$ cat config.mk
export PLATFORM = asap7
export DESIGN_NAME = fetch_stage
export DESIGN_NICKNAME = d
export VERILOG_FILES = /design/src/rtl/fetch_stage_pkg.sv /design/src/rtl/fetch_stage_if_id_reg.sv /design/src/rtl/fetch_stage.sv
export SDC_FILE = /design/constraint.sdc
export NUM_CORES = 1
export LEC_CHECK = 0
export BUFFER_PORTS_ARGS = -buffer_cell BUFx2_ASAP7_75t_R
export CAP_MARGIN = 0
export CORE_MARGIN = 2
export CORE_UTILIZATION = 50
export CORNER = TC
export CTS_CLUSTER_DIAMETER = 10
export DETAILED_ROUTE_END_ITERATION = 12
export HOLD_SLACK_MARGIN = 6.0
export PLACE_DENSITY = 0.76
export SLEW_MARGIN = 20
export SYNTH_ARGS = -nofsm -noshare
export SYNTH_HDL_FRONTEND = slang
export SYNTH_SLANG_ARGS = --single-unit
$ cat constraint.sdc
# times in ps, capacitances in fF
create_clock -name clk -period 1000 [get_ports clk]
set_input_delay 250 -clock clk [delete_from_list [all_inputs] [get_ports clk]]
set_output_delay 250 -clock clk [all_outputs]
set_load 10 [all_outputs]
$ cat src/rtl/fetch_stage_pkg.sv
// Shared definitions for the instruction fetch stage: FSM state encoding and
// the bubble instruction word.
package fetch_stage_pkg;

  typedef enum logic {
    RUN    = 1'b0,
    HALTED = 1'b1
  } fetch_state_e;

  // sll $0,$0,0 encodes as all zeros, so a bubble is architecturally a nop
  localparam logic [31:0] NOP_INSTR = 32'h0000_0000;

  localparam logic [31:0] PC_STEP = 32'd4;

endpackage

$ cat src/rtl/fetch_stage_if_id_reg.sv
// IF/ID pipeline register. Bubble insertion outranks hold, which outranks a
// normal load of the fetched instruction.
module if_id_reg
  import fetch_stage_pkg::*;
(
  input  logic        clk,
  input  logic        rst,
  input  logic        hold,
  input  logic        bubble,
  input  logic [31:0] instr_in,
  input  logic [31:0] pc4_in,
  output logic [31:0] instr,
  output logic [31:0] pc4,
  output logic        valid
);

  logic [31:0] instr_d, instr_q;
  logic [31:0] pc4_d, pc4_q;
  logic        valid_d, valid_q;

  always_comb begin
    instr_d = instr_q;
    pc4_d   = pc4_q;
    valid_d = valid_q;
    if (bubble) begin
      instr_d = NOP_INSTR;
      pc4_d   = 32'h0000_0000;
      valid_d = 1'b0;
    end else if (!hold) begin
      instr_d = instr_in;
      pc4_d   = pc4_in;
      valid_d = 1'b1;
    end
  end

  always_ff @(posedge clk or posedge rst) begin
    if (rst) begin
      instr_q <= NOP_INSTR;
      pc4_q   <= 32'h0000_0000;
      valid_q <= 1'b0;
    end else begin
      instr_q <= instr_d;
      pc4_q   <= pc4_d;
      valid_q <= valid_d;
    end
  end

  assign instr = instr_q;
  assign pc4   = pc4_q;
  assign valid = valid_q;

endmodule

$ cat src/rtl/fetch_stage.sv
// Instruction fetch stage: PC register, RUN/HALTED control FSM, fetch counter
// and the IF/ID register feeding the decoder.
module fetch_stage
  import fetch_stage_pkg::*;
#(
  parameter logic [31:0] RESET_PC = 32'h0000_0000,
  parameter int          IMEM_AW  = 10
) (
  input  logic               clk,
  input  logic               rst,
  input  logic               stall,
  input  logic               flush,
  input  logic               redirect,
  input  logic [31:0]        redirect_pc,
  input  logic               halt,
  input  logic               resume,
  output logic [IMEM_AW-1:0] imem_addr,
  input  logic [31:0]        imem_data,
  output logic [31:0]        if_id_instr,
  output logic [31:0]        if_id_pc4,
  output logic               if_id_valid,
  output logic [5:0]         op,
  output logic [5:0]         func,
  output logic               halted,
  output logic [31:0]        fetch_count
);

  fetch_state_e state_d, state_q;
  logic [31:0]  pc_d, pc_q;
  logic [31:0]  fetch_count_d, fetch_count_q;
  logic [31:0]  pc_plus4;
  logic         ifid_hold;
  logic         ifid_bubble;

  assign pc_plus4 = pc_q + PC_STEP;

  // Priority in RUN: halt > redirect > stall > flush > normal fetch
  always_comb begin
    state_d       = state_q;
    pc_d          = pc_q;
    fetch_count_d = fetch_count_q;
    ifid_hold     = 1'b0;
    ifid_bubble   = 1'b0;
    if (state_q == HALTED) begin
      ifid_bubble = 1'b1;
      if (resume && !halt) begin
        state_d = RUN;
      end
    end else begin
      if (halt) begin
        state_d     = HALTED;
        ifid_bubble = 1'b1;
      end else if (redirect) begin
        pc_d        = redirect_pc;
        ifid_bubble = 1'b1;
      end else if (stall) begin
        ifid_hold = 1'b1;
      end else if (flush) begin
        pc_d        = pc_plus4;
        ifid_bubble = 1'b1;
      end else begin
        pc_d          = pc_plus4;
        fetch_count_d = fetch_count_q + 32'd1;
      end
    end
  end

  always_ff @(posedge clk or posedge rst) begin
    if (rst) begin
      state_q       <= RUN;
      pc_q          <= RESET_PC;
      fetch_count_q <= 32'h0000_0000;
    end else begin
      state_q       <= state_d;
      pc_q          <= pc_d;
      fetch_count_q <= fetch_count_d;
    end
  end

  if_id_reg u_if_id_reg (
    .clk      (clk),
    .rst      (rst),
    .hold     (ifid_hold),
    .bubble   (ifid_bubble),
    .instr_in (imem_data),
    .pc4_in   (pc_plus4),
    .instr    (if_id_instr),
    .pc4      (if_id_pc4),
    .valid    (if_id_valid)
  );

  // Low two PC bits select a byte within the word and never reach the ROM
  assign imem_addr   = pc_q[IMEM_AW+1:2];
  assign op          = if_id_instr[31:26];
  assign func        = if_id_instr[5:0];
  assign halted      = (state_q == HALTED);
  assign fetch_count = fetch_count_q;

endmodule

Word level (Yosys, flattened, before mapping)
Index checks and enable logic that the tools add are counted.

Register bits after elaboration: 130. Bits of input ports: 71. Output and inout port bits: 120. Word-level logic and storage cells: 39.

$add $sub $neg: 2. Equal/unequal tests: 2. Muxes and demuxes: 20. Bitwise gates (word level): 5. Reduce and logical (&&, ||, !) cells: 4.

Operators by type and width (count): $mux 32 (6); $add 32x1->32 const B (1); $add 32x3->32 const B (1); $mux 1 (14); $not 1->1 (5); $reduce_and 5->1 (1); $reduce_and 3->1 (1); $ne 2x1->1 const B (1); $ne 2x2->1 const B (1); $logic_and 1x1->1 (1); $logic_not 1->1 (1).

Logic depth before layout (Yosys ltp)
Gate-level depths: netlist of the first run.

Depth after elaboration: 6. Depth in mapped cells: 8. Mapped depth without buffers: 5.

By module
Synthesis of the first run repeated with hierarchy kept, for this count alone.

Cell total of the unflattened synthesis: 809. Area, all modules: 111.100 sq um.

By module, submodules not included: fetch_stage (instances 1, cells each 462, area each 63.263 sq um, sequential area each 24.640 sq um); if_id_reg (instances 1, cells each 347, area each 47.837 sq um, sequential area each 24.640 sq um).

Worst setup path after synthesis of the first run
OpenSTA, ideal clock, no wires.

Path type: in2reg. Start point: input port redirect. End point: register fetch_count_q[19] (netlist: fetch_count[19]). Library setup time: 19.7 ps. Arrival: 503.4 ps. Data required time: 980.3 ps. Slack: 477.0 ps. Cell stages on the path: 7. Path buffers: 3. Cells stage by stage: BUFx2 > OR5x1 > BUFx2 > OR4x1 > BUFx2 > OR5x1 > XNOR2x2.

Cells in the longest elaborated chain, start to end: 2.

RTL lines: start, declared (line fetch_stage.sv:13) `input logic redirect,`; $not 1->1 (no source line); $reduce_and 5->1 (no source line); end signal, assigned (line fetch_stage.sv:76) `fetch_count_q <= fetch_count_d;`; end, declared (line fetch_stage.sv:30) `logic [31:0] fetch_count_d, fetch_count_q;`.

Every way passes these cells. A chain may end at the register's enable or synchronous reset.

Worst setup path after layout of the first run
Start point: input port redirect. End point: register fetch_count_q[1] (netlist: fetch_count[1]).

Same word-level chain as after synthesis.

==> summary.md, run 1 <==
| Metric | Value |
|---|---|
| WS Path Type | in2reg |
| CP Max Fanout | between 40 and 50 |
| Post-DRT Antenna Nets | 0 |
| Core area | about 190 µm² |
| CP bufs+invs | 3 |
| # diodes | 0 |
| GP Congestion | ~0.58 |
| Placed Cells | between 1,000 and 1,500 |
| Final Hold Fails | 0 |
| Sequential area share after synthesis | between 50% and 60% |
| Synth warn | 1 |
| Pin count of the biggest net entering global routing | between 70 and 80 |
| Slowest stage cell, crit path | AND5x1 |
| Seq cells post-synth | 130 |
| Setup Buffers After CTS | 0 |
| Worst path max stage delay | between 100 and 150 ps |
| H-tree levels | 4 |
| DIE AREA | ~330 µm² |
| IO Count | 191 |
| WL final | between 2 and 2.5 mm |
| Resize count post-CTS | 0 |
| Die Height | 18.0 µm |
| Synth Flop Type | DFFASRHQNx1 |
| Share of cells above drive strength 1 | between 30% and 40% |
| Vias in the first global route | about 6,500 |
| Clock Skew | between 6 and 7 ps |
| Final TNS setup | 0 ps |
| Crit path capture type | flip-flop |
| Cell Rows | 51 |
| DR vias/cell | approximately 7 |
| Initial Util | about half |
| Yosys cell types | 34 |
| CP Launch Type | input pin |
| Total Routing Usage GR | 8.71% |
| Area grow syn2layout | 24.5% |
| Via count | ~7,500 |
| Share of the synthesized area in the top cell type | between 50% and 60% |
| CP required | between 1000 and 1500 ps |
| Worst-path cell chain | BUFx2 -> INVx2 -> AND5x1 -> BUFx3 -> AND2x2 -> XNOR2x2 |
| Initial drt markers | between 200 and 300 |
| Pwr dens | roughly 3100 nW/µm² |
| Crit path DAT | 684 ps |
| Post-cts hold buffer count | 0 |
| Syn_area_per_cell | 0.147 µm² |
| DRC Markers | 0 |
| TritonCTS clock tree | done |
| TritonCTS Buffers | 17 |
| Final Critical Period | 612 ps |
| Wire per inst | roughly 2.3 µm |
| Unrepaired setup endpoints after global routing | false |
| Worst Hold Path EP | u_if_id_reg.pc4[0] |
| Fmax | between 1500 and 2000 MHz |
| Syn Inst Count | approximately 670 |
| Root buffer cell | BUFx4 |
| Worst-case vdd ir drop | 1.16 mV |
| Post-DP HPWL | around 1.8 mm |
| Worst hold stages | 1 |
| Asr flop ratio synth | 100% |
| Top-count cell post-synth | DFFASRHQNx1 |
| Post-layout util | between 60% and 70% |
| IO Port Bufs | 190 |
| Clk Latency, worst-skew pair | approximately 84 ps |
| Final setup viols | 0 |
| Mapped cell area | slightly below 100 µm² |
| Die Wd | approximately 18 µm |
| Reg2reg start | pc_q[2] |
| Worst R2R Path Depth | 5 |
| Largest cells by area after synthesis | DFFASRHQNx1 50%, AO22x1 6.7%, INVx1 5.6%, XNOR2x2 5.5%, BUFx2 4.4% |
| Worst R2R End | pc_q[28] |
| Fillcell total | around 1,100 |
| Post-route setup slack | slightly below 400 ps |
| HP Start | pc_q[0] |
| Drt pass-1 iters | 4 |
| First-pass GRT wire length | 3.64 mm |
| Hold WC Path Type | reg2reg |
| Grt ovf | 0 |
| Final cell count without fillers | between 1,000 and 1,500 |
| Longest Clk Path Bufs | 2 |
| Pre-CTS setup slack | between 300 and 400 ps |
| Synth top cells by count | 130 x DFFASRHQNx1, 126 x INVx1, 59 x BUFx2 |
| Pins Over Slew Limit | 0 |
| Final #Nets | 1,021 |
| Max-slew headroom | about a third |
| Max_cap viols | 0 |
| Worst Max-Slew Pin Slew | 215 ps |
| Period utilization | about three fifths |
| R2R Setup Slk | 562 ps |
| Status | finished, final reports clean |
| Clk sinks | between 100 and 150 |
| Post-synth top area cell | DFFASRHQNx1 |
| Top delay family on crit path | buffers and inverters |
| Worst hold slack | approximately 56 ps |
| Clock-pin transition on the worst setup and hold timing paths | roughly 15 ps |
| Pleak | 0.0860 µW |
==> cell families (layout without fill, tap and decap cells) <==
family                 count (synthesis)  in the layout  share of synthesized area [%]
XOR/XNOR                              35             35                           5.70
AO/OA/AOI/OAI                        144            144                           17.6
other                                  1            130                         0.0444
flip-flops                           130            130                           50.0
AND/OR/NAND/NOR                      169            169                           16.2
buffers and inverters                189            355                           10.4
==> per-stage QoR <==
stage,area (µm²),power [µW]
floorplan,104,216
global placement,117,231
detailed placement,117,231
CTS,122,384
global route,123,395
finish,123,384
==> per-layer routing <==
layer / routed length [µm] / GRT usage, % / vias to the layer above / share of wire, %
M1: - / - / 2683 / -
M2: 869 / 19.9 / 4135 / 36
M3: 1100 / 16.2 / 553 / 46
M4: 330 / 4.46 / 104 / 14
M5: 103 / 2.44 / 0 / 4.3
M6: 0 / 0 / 0 / 0
M7: 0 / 0 / - / 0
==> report_power, final <==
part           internal, µW  total [µW]  switching (µW)
combinational          34.2        93.1            58.8
sequential              118         137            19.0
clock                  83.0         154            70.6
total                   235         384             148
==> area by class of cell <==
class / instances / area [µm²] / share of cell area, %
flip-flops and latches: 130 / 49.3 / 40.2
multi-input cells: 348 / 38.9 / 31.7
repair buffers: 196 / 14.8 / 12.1
tie cells: 130 / 5.69 / 4.64
inverters: 127 / 5.61 / 4.58
clock buffers: 20 / 3.72 / 3.03
well taps: 102 / 2.97 / 2.43
clock inverters: 12 / 1.62 / 1.32
==> layout by cell type, fill, tap and decap left out, types with 2 or more instances in the layout <==
cell type and count:
NAND3x1 4, AO32x1 26, OA211x2 8, OAI21x1 9, OA21x2 11, AO22x1 50, NAND2x1 37, BUFx16f 2
NOR2x1 9, AOI21x1 6, BUFx3 4, INVx2 2, OR5x1 6, XNOR2x2 34, INVx1 124, AND4x1 4
OR3x1 40, INVx5 5, OAI22x1 10, CKINVDCx5p33 2, BUFx2 192, AO21x1 20, DFFASRHQNx1 130, TIEHIx1 130
AND2x2 10, INVx6 2, OR4x1 36, BUFx10 17, AND3x1 7, OR2x2 13, INVx3 3
==> worst max path at each step <==
stage | startpoint | to | cells past startpoint | slack [ps]
floorplan | rst | fetch_count[0] | 1 | 400
global route | redirect | fetch_count[1] | 6 | 392
global placement | redirect | fetch_count[1] | 6 | 336
finish | redirect | fetch_count[1] | 6 | 388
detailed placement | redirect | fetch_count[1] | 6 | 332
CTS | redirect | fetch_count[1] | 6 | 414
==> state kept, by name (all words and copies together), names as in the netlist <==
name and cells:
fetch_count 32, pc_q 32, u_if_id_reg.instr 32, u_if_id_reg.pc4 32
halted 1, u_if_id_reg.valid 1
Note: power is estimated with default switching activity, not from simulation.
==> run 2, diff against run 1 <==
--- a/config.mk
+++ b/config.mk
@@ -8,12 +8,12 @@
 export BUFFER_PORTS_ARGS = -buffer_cell BUFx2_ASAP7_75t_R
 export CAP_MARGIN = 0
 export CORE_MARGIN = 2
-export CORE_UTILIZATION = 50
+export CORE_UTILIZATION = 49
 export CORNER = TC
 export CTS_CLUSTER_DIAMETER = 10
 export DETAILED_ROUTE_END_ITERATION = 12
 export HOLD_SLACK_MARGIN = 6.0
-export PLACE_DENSITY = 0.76
+export PLACE_DENSITY = 0.78
 export SLEW_MARGIN = 20
 export SYNTH_ARGS = -nofsm -noshare
 export SYNTH_HDL_FRONTEND = slang
==> constraint.sdc (replaced) <==
# times in ps, capacitances in fF
create_clock -name clk -period 560 [get_ports clk]
set_input_delay 140 -clock clk [delete_from_list [all_inputs] [get_ports clk]]
set_output_delay 140 -clock clk [all_outputs]
set_load 10 [all_outputs]
==> run 2 against run 1 <==
  * Sequential share of layout area down 0.14 points
  * Largest power group unchanged
  * Final cell count grew 0.38%
  * Clock power up 82%
  * Critical path depth fell by 1
  * Critical path type is now reg2reg
  * Largest cell class unchanged
  * Wire length is 0.58% higher
  * Setup slack got worse by 260 ps
  * Clock skew is 0.70 ps lower
  * Register-to-register slack worse by 430 ps
  * Sequential cell count is the same
  * Die area is 1.6% higher
  * Count of clock-buffer cells in the layout up 2
  * Final area rose by 0.34%
==> summary.md, run 2 (synthesized netlist as in run 1, its figures left out) <==
| Metric | Value |
|---|---|
| Status | finished, final reports clean |
| Pin count of the biggest net entering global routing | around 90 |
| Commonest cells after routing, fill and taps aside | 191 x BUFx2, 130 x DFFASRHQNx1, 130 x TIEHIx1 |
| Final Power | between 600 and 700 µW |
| IO Port Bufs | 190 |
| TritonCTS clock tree | done |
| DR WL M3 | between 1 and 1.5 mm |
| Post-cts hold buffer count | 0 |
| H-tree levels | 4 |
| Placed Cells | 1,035 |
| Setup Buffers After CTS | 0 |
| DIE AREA | 330 µm² |
| Area grow syn2layout | 25.0% |
| Max_cap viols | 0 |
| DR vias/cell | 7.06 |
| Crit path DAT | a little under 500 ps |
| Pleak | 0.0875 µW |
| P_int | about 440 µW |
| Worst Max-Slew Pin Slew | about 160 ps |
| HP Start | u_if_id_reg.pc4[1] |
| Global-route track usage on M3 | between 10% and 20% |
| Commonest non-fill, non-tap cell in the layout | BUFx2 |
| WL final | roughly 2.4 mm |
| Clock Skew | between 5 and 6 ps |
| IO Count | about 190 |
| TritonCTS Buffers | 17 |
| CP required | between 600 and 700 ps |
| M4 Use GR | under 10% |
| Hold WC Path Type | reg2reg |
| Clock share of power | 40.5% |
| Root buffer cell | BUFx4 |
| Drt pass-1 iters | 4 |
| Pwr dens | ~5600 nW/µm² |
| Wire per inst | 2.26 µm |
| Worst R2R End | pc_q[23] |
| Via count | 7,544 |
| Share of cells above drive strength 1 | about a third |
| Combinational share of power | approximately a quarter |
| Initial Util | between 50% and 60% |
| M2 Track Usage GR | about 20% |
| Longest Clk Path Bufs | 2 |
| WS Path Type | reg2reg |
| Unrepaired setup endpoints after global routing | false |
| First-pass GRT wire length | around 3.6 mm |
| Final Critical Period | 428 ps |
| Initial drt markers | 211 |
| Final Hold Fails | 0 |
| Post-DP HPWL | ~1.8 mm |
| Clk Latency, worst-skew pair | around 84 ps |
| Reg2reg start | pc_q[2] |
| R2R Setup Slk | 132 ps |
| M2 WL | between 800 and 900 µm |
| DRC Markers | 0 |
| Worst Hold Path EP | u_if_id_reg.pc4[1] |
| Core area | slightly below 200 µm² |
| Resize count post-CTS | 0 |
| Worst R2R Path Depth | 5 |
| Pins Over Slew Limit | 0 |
| Final TNS setup | 0 ps |
| Die Wd | about 18 µm |
| CP Max Fanout | 21 |
| Final #Nets | between 1,000 and 1,500 |
| Clock-pin transition on the worst setup and hold timing paths | roughly 16 ps |
| # diodes | 0 |
| Total Routing Usage GR | under 10% |
| M4 WL | approximately 350 µm |
| CP Launch Type | flip-flop |
| Post-DRT Antenna Nets | 0 |
| Worst-case vdd ir drop | approximately 2.1 mV |
| Vias in the first global route | between 6,000 and 7,000 |
| Max-slew headroom | 49.1% |
| Final setup viols | 0 |
| Fmax | 2330 MHz |
| Top Usage Layer GRT | M2 |
| Sequential Power Share | between 30% and 40% |
| Final cell count without fillers | 1,069 |
| Die Height | 18.2 µm |
| Period utilization | 76.5% |
| Worst hold stages | 1 |
| Grt ovf | 0 |
| Psw | 257 µW |
| GP Congestion | about 0.56 |
| Clk sinks | 130 |
| Switching portion of total power | 37.1% |
| Cell Rows | 51 |
| Crit path capture type | flip-flop |
[run 2: cell count changes in the layout (fill, tap and decap cells not counted), sizes merged]
cell     delta
BUF         +6
CKINVDC     -2
[run 2: worst max-delay path by stage]
stage | startpoint | endpoint | slack [ps] | cells after the start
2_1_floorplan | rst | fetch_count[0] | 70 | 1
3_3_place_gp | halt | fetch_count[25] | 102 | 5
3_5_place_dp | halt | fetch_count[25] | 102 | 5
4_1_cts | pc_q[2] | pc_q[23] | 133 | 5
5_1_grt | pc_q[2] | pc_q[23] | 117 | 5
6_report | pc_q[2] | pc_q[23] | 132 | 5
[run 2: metal layers]
metal | vias to the layer above | share of wire, %
M2 | 4149 | 35
M1 | 2691 | -
M7 | - | 0
M6 | 0 | 0
M4 | 107 | 14
M5 | 0 | 4.1
M3 | 597 | 46
[run 2: power groups by stage]
stage	Combinational, µW	Sequential (µW)	Clock [µW]
finish	168	244	280
global route	175	246	292
CTS	166	244	282
detailed placement	166	248	0
global placement	165	248	0
floorplan	146	239	0
[run 2: critical path: stages (launching register included)]
cell and delay [ps]:
DFFASRHQNx1 86, OR5x1 82, OR4x1 101, OR4x1 68, NAND3x1 25, AND4x2 39
[run 2: layout make-up]
class	instances	area [µm²]
repair buffers	200	15.5
clock buffers	22	4.23
tie cells	130	5.69
fillers	1028	71.0
clock inverters	10	0.875
inverters	127	5.63
multi-input cells	348	38.9
flip-flops and latches	130	49.3
well taps	102	2.97
[run 2: through the flow]
step	setup slack [ps]	hold WS [ps]	area, µm²	utilization, %
2_1_floorplan	69.8	55.0	104	-
3_3_place_gp	102	57.2	117	60.3
3_5_place_dp	102	58.0	117	60.3
4_1_cts	133	57.6	122	63.0
5_1_grt	117	56.5	123	63.4
6_report	132	57.7	123	63.4
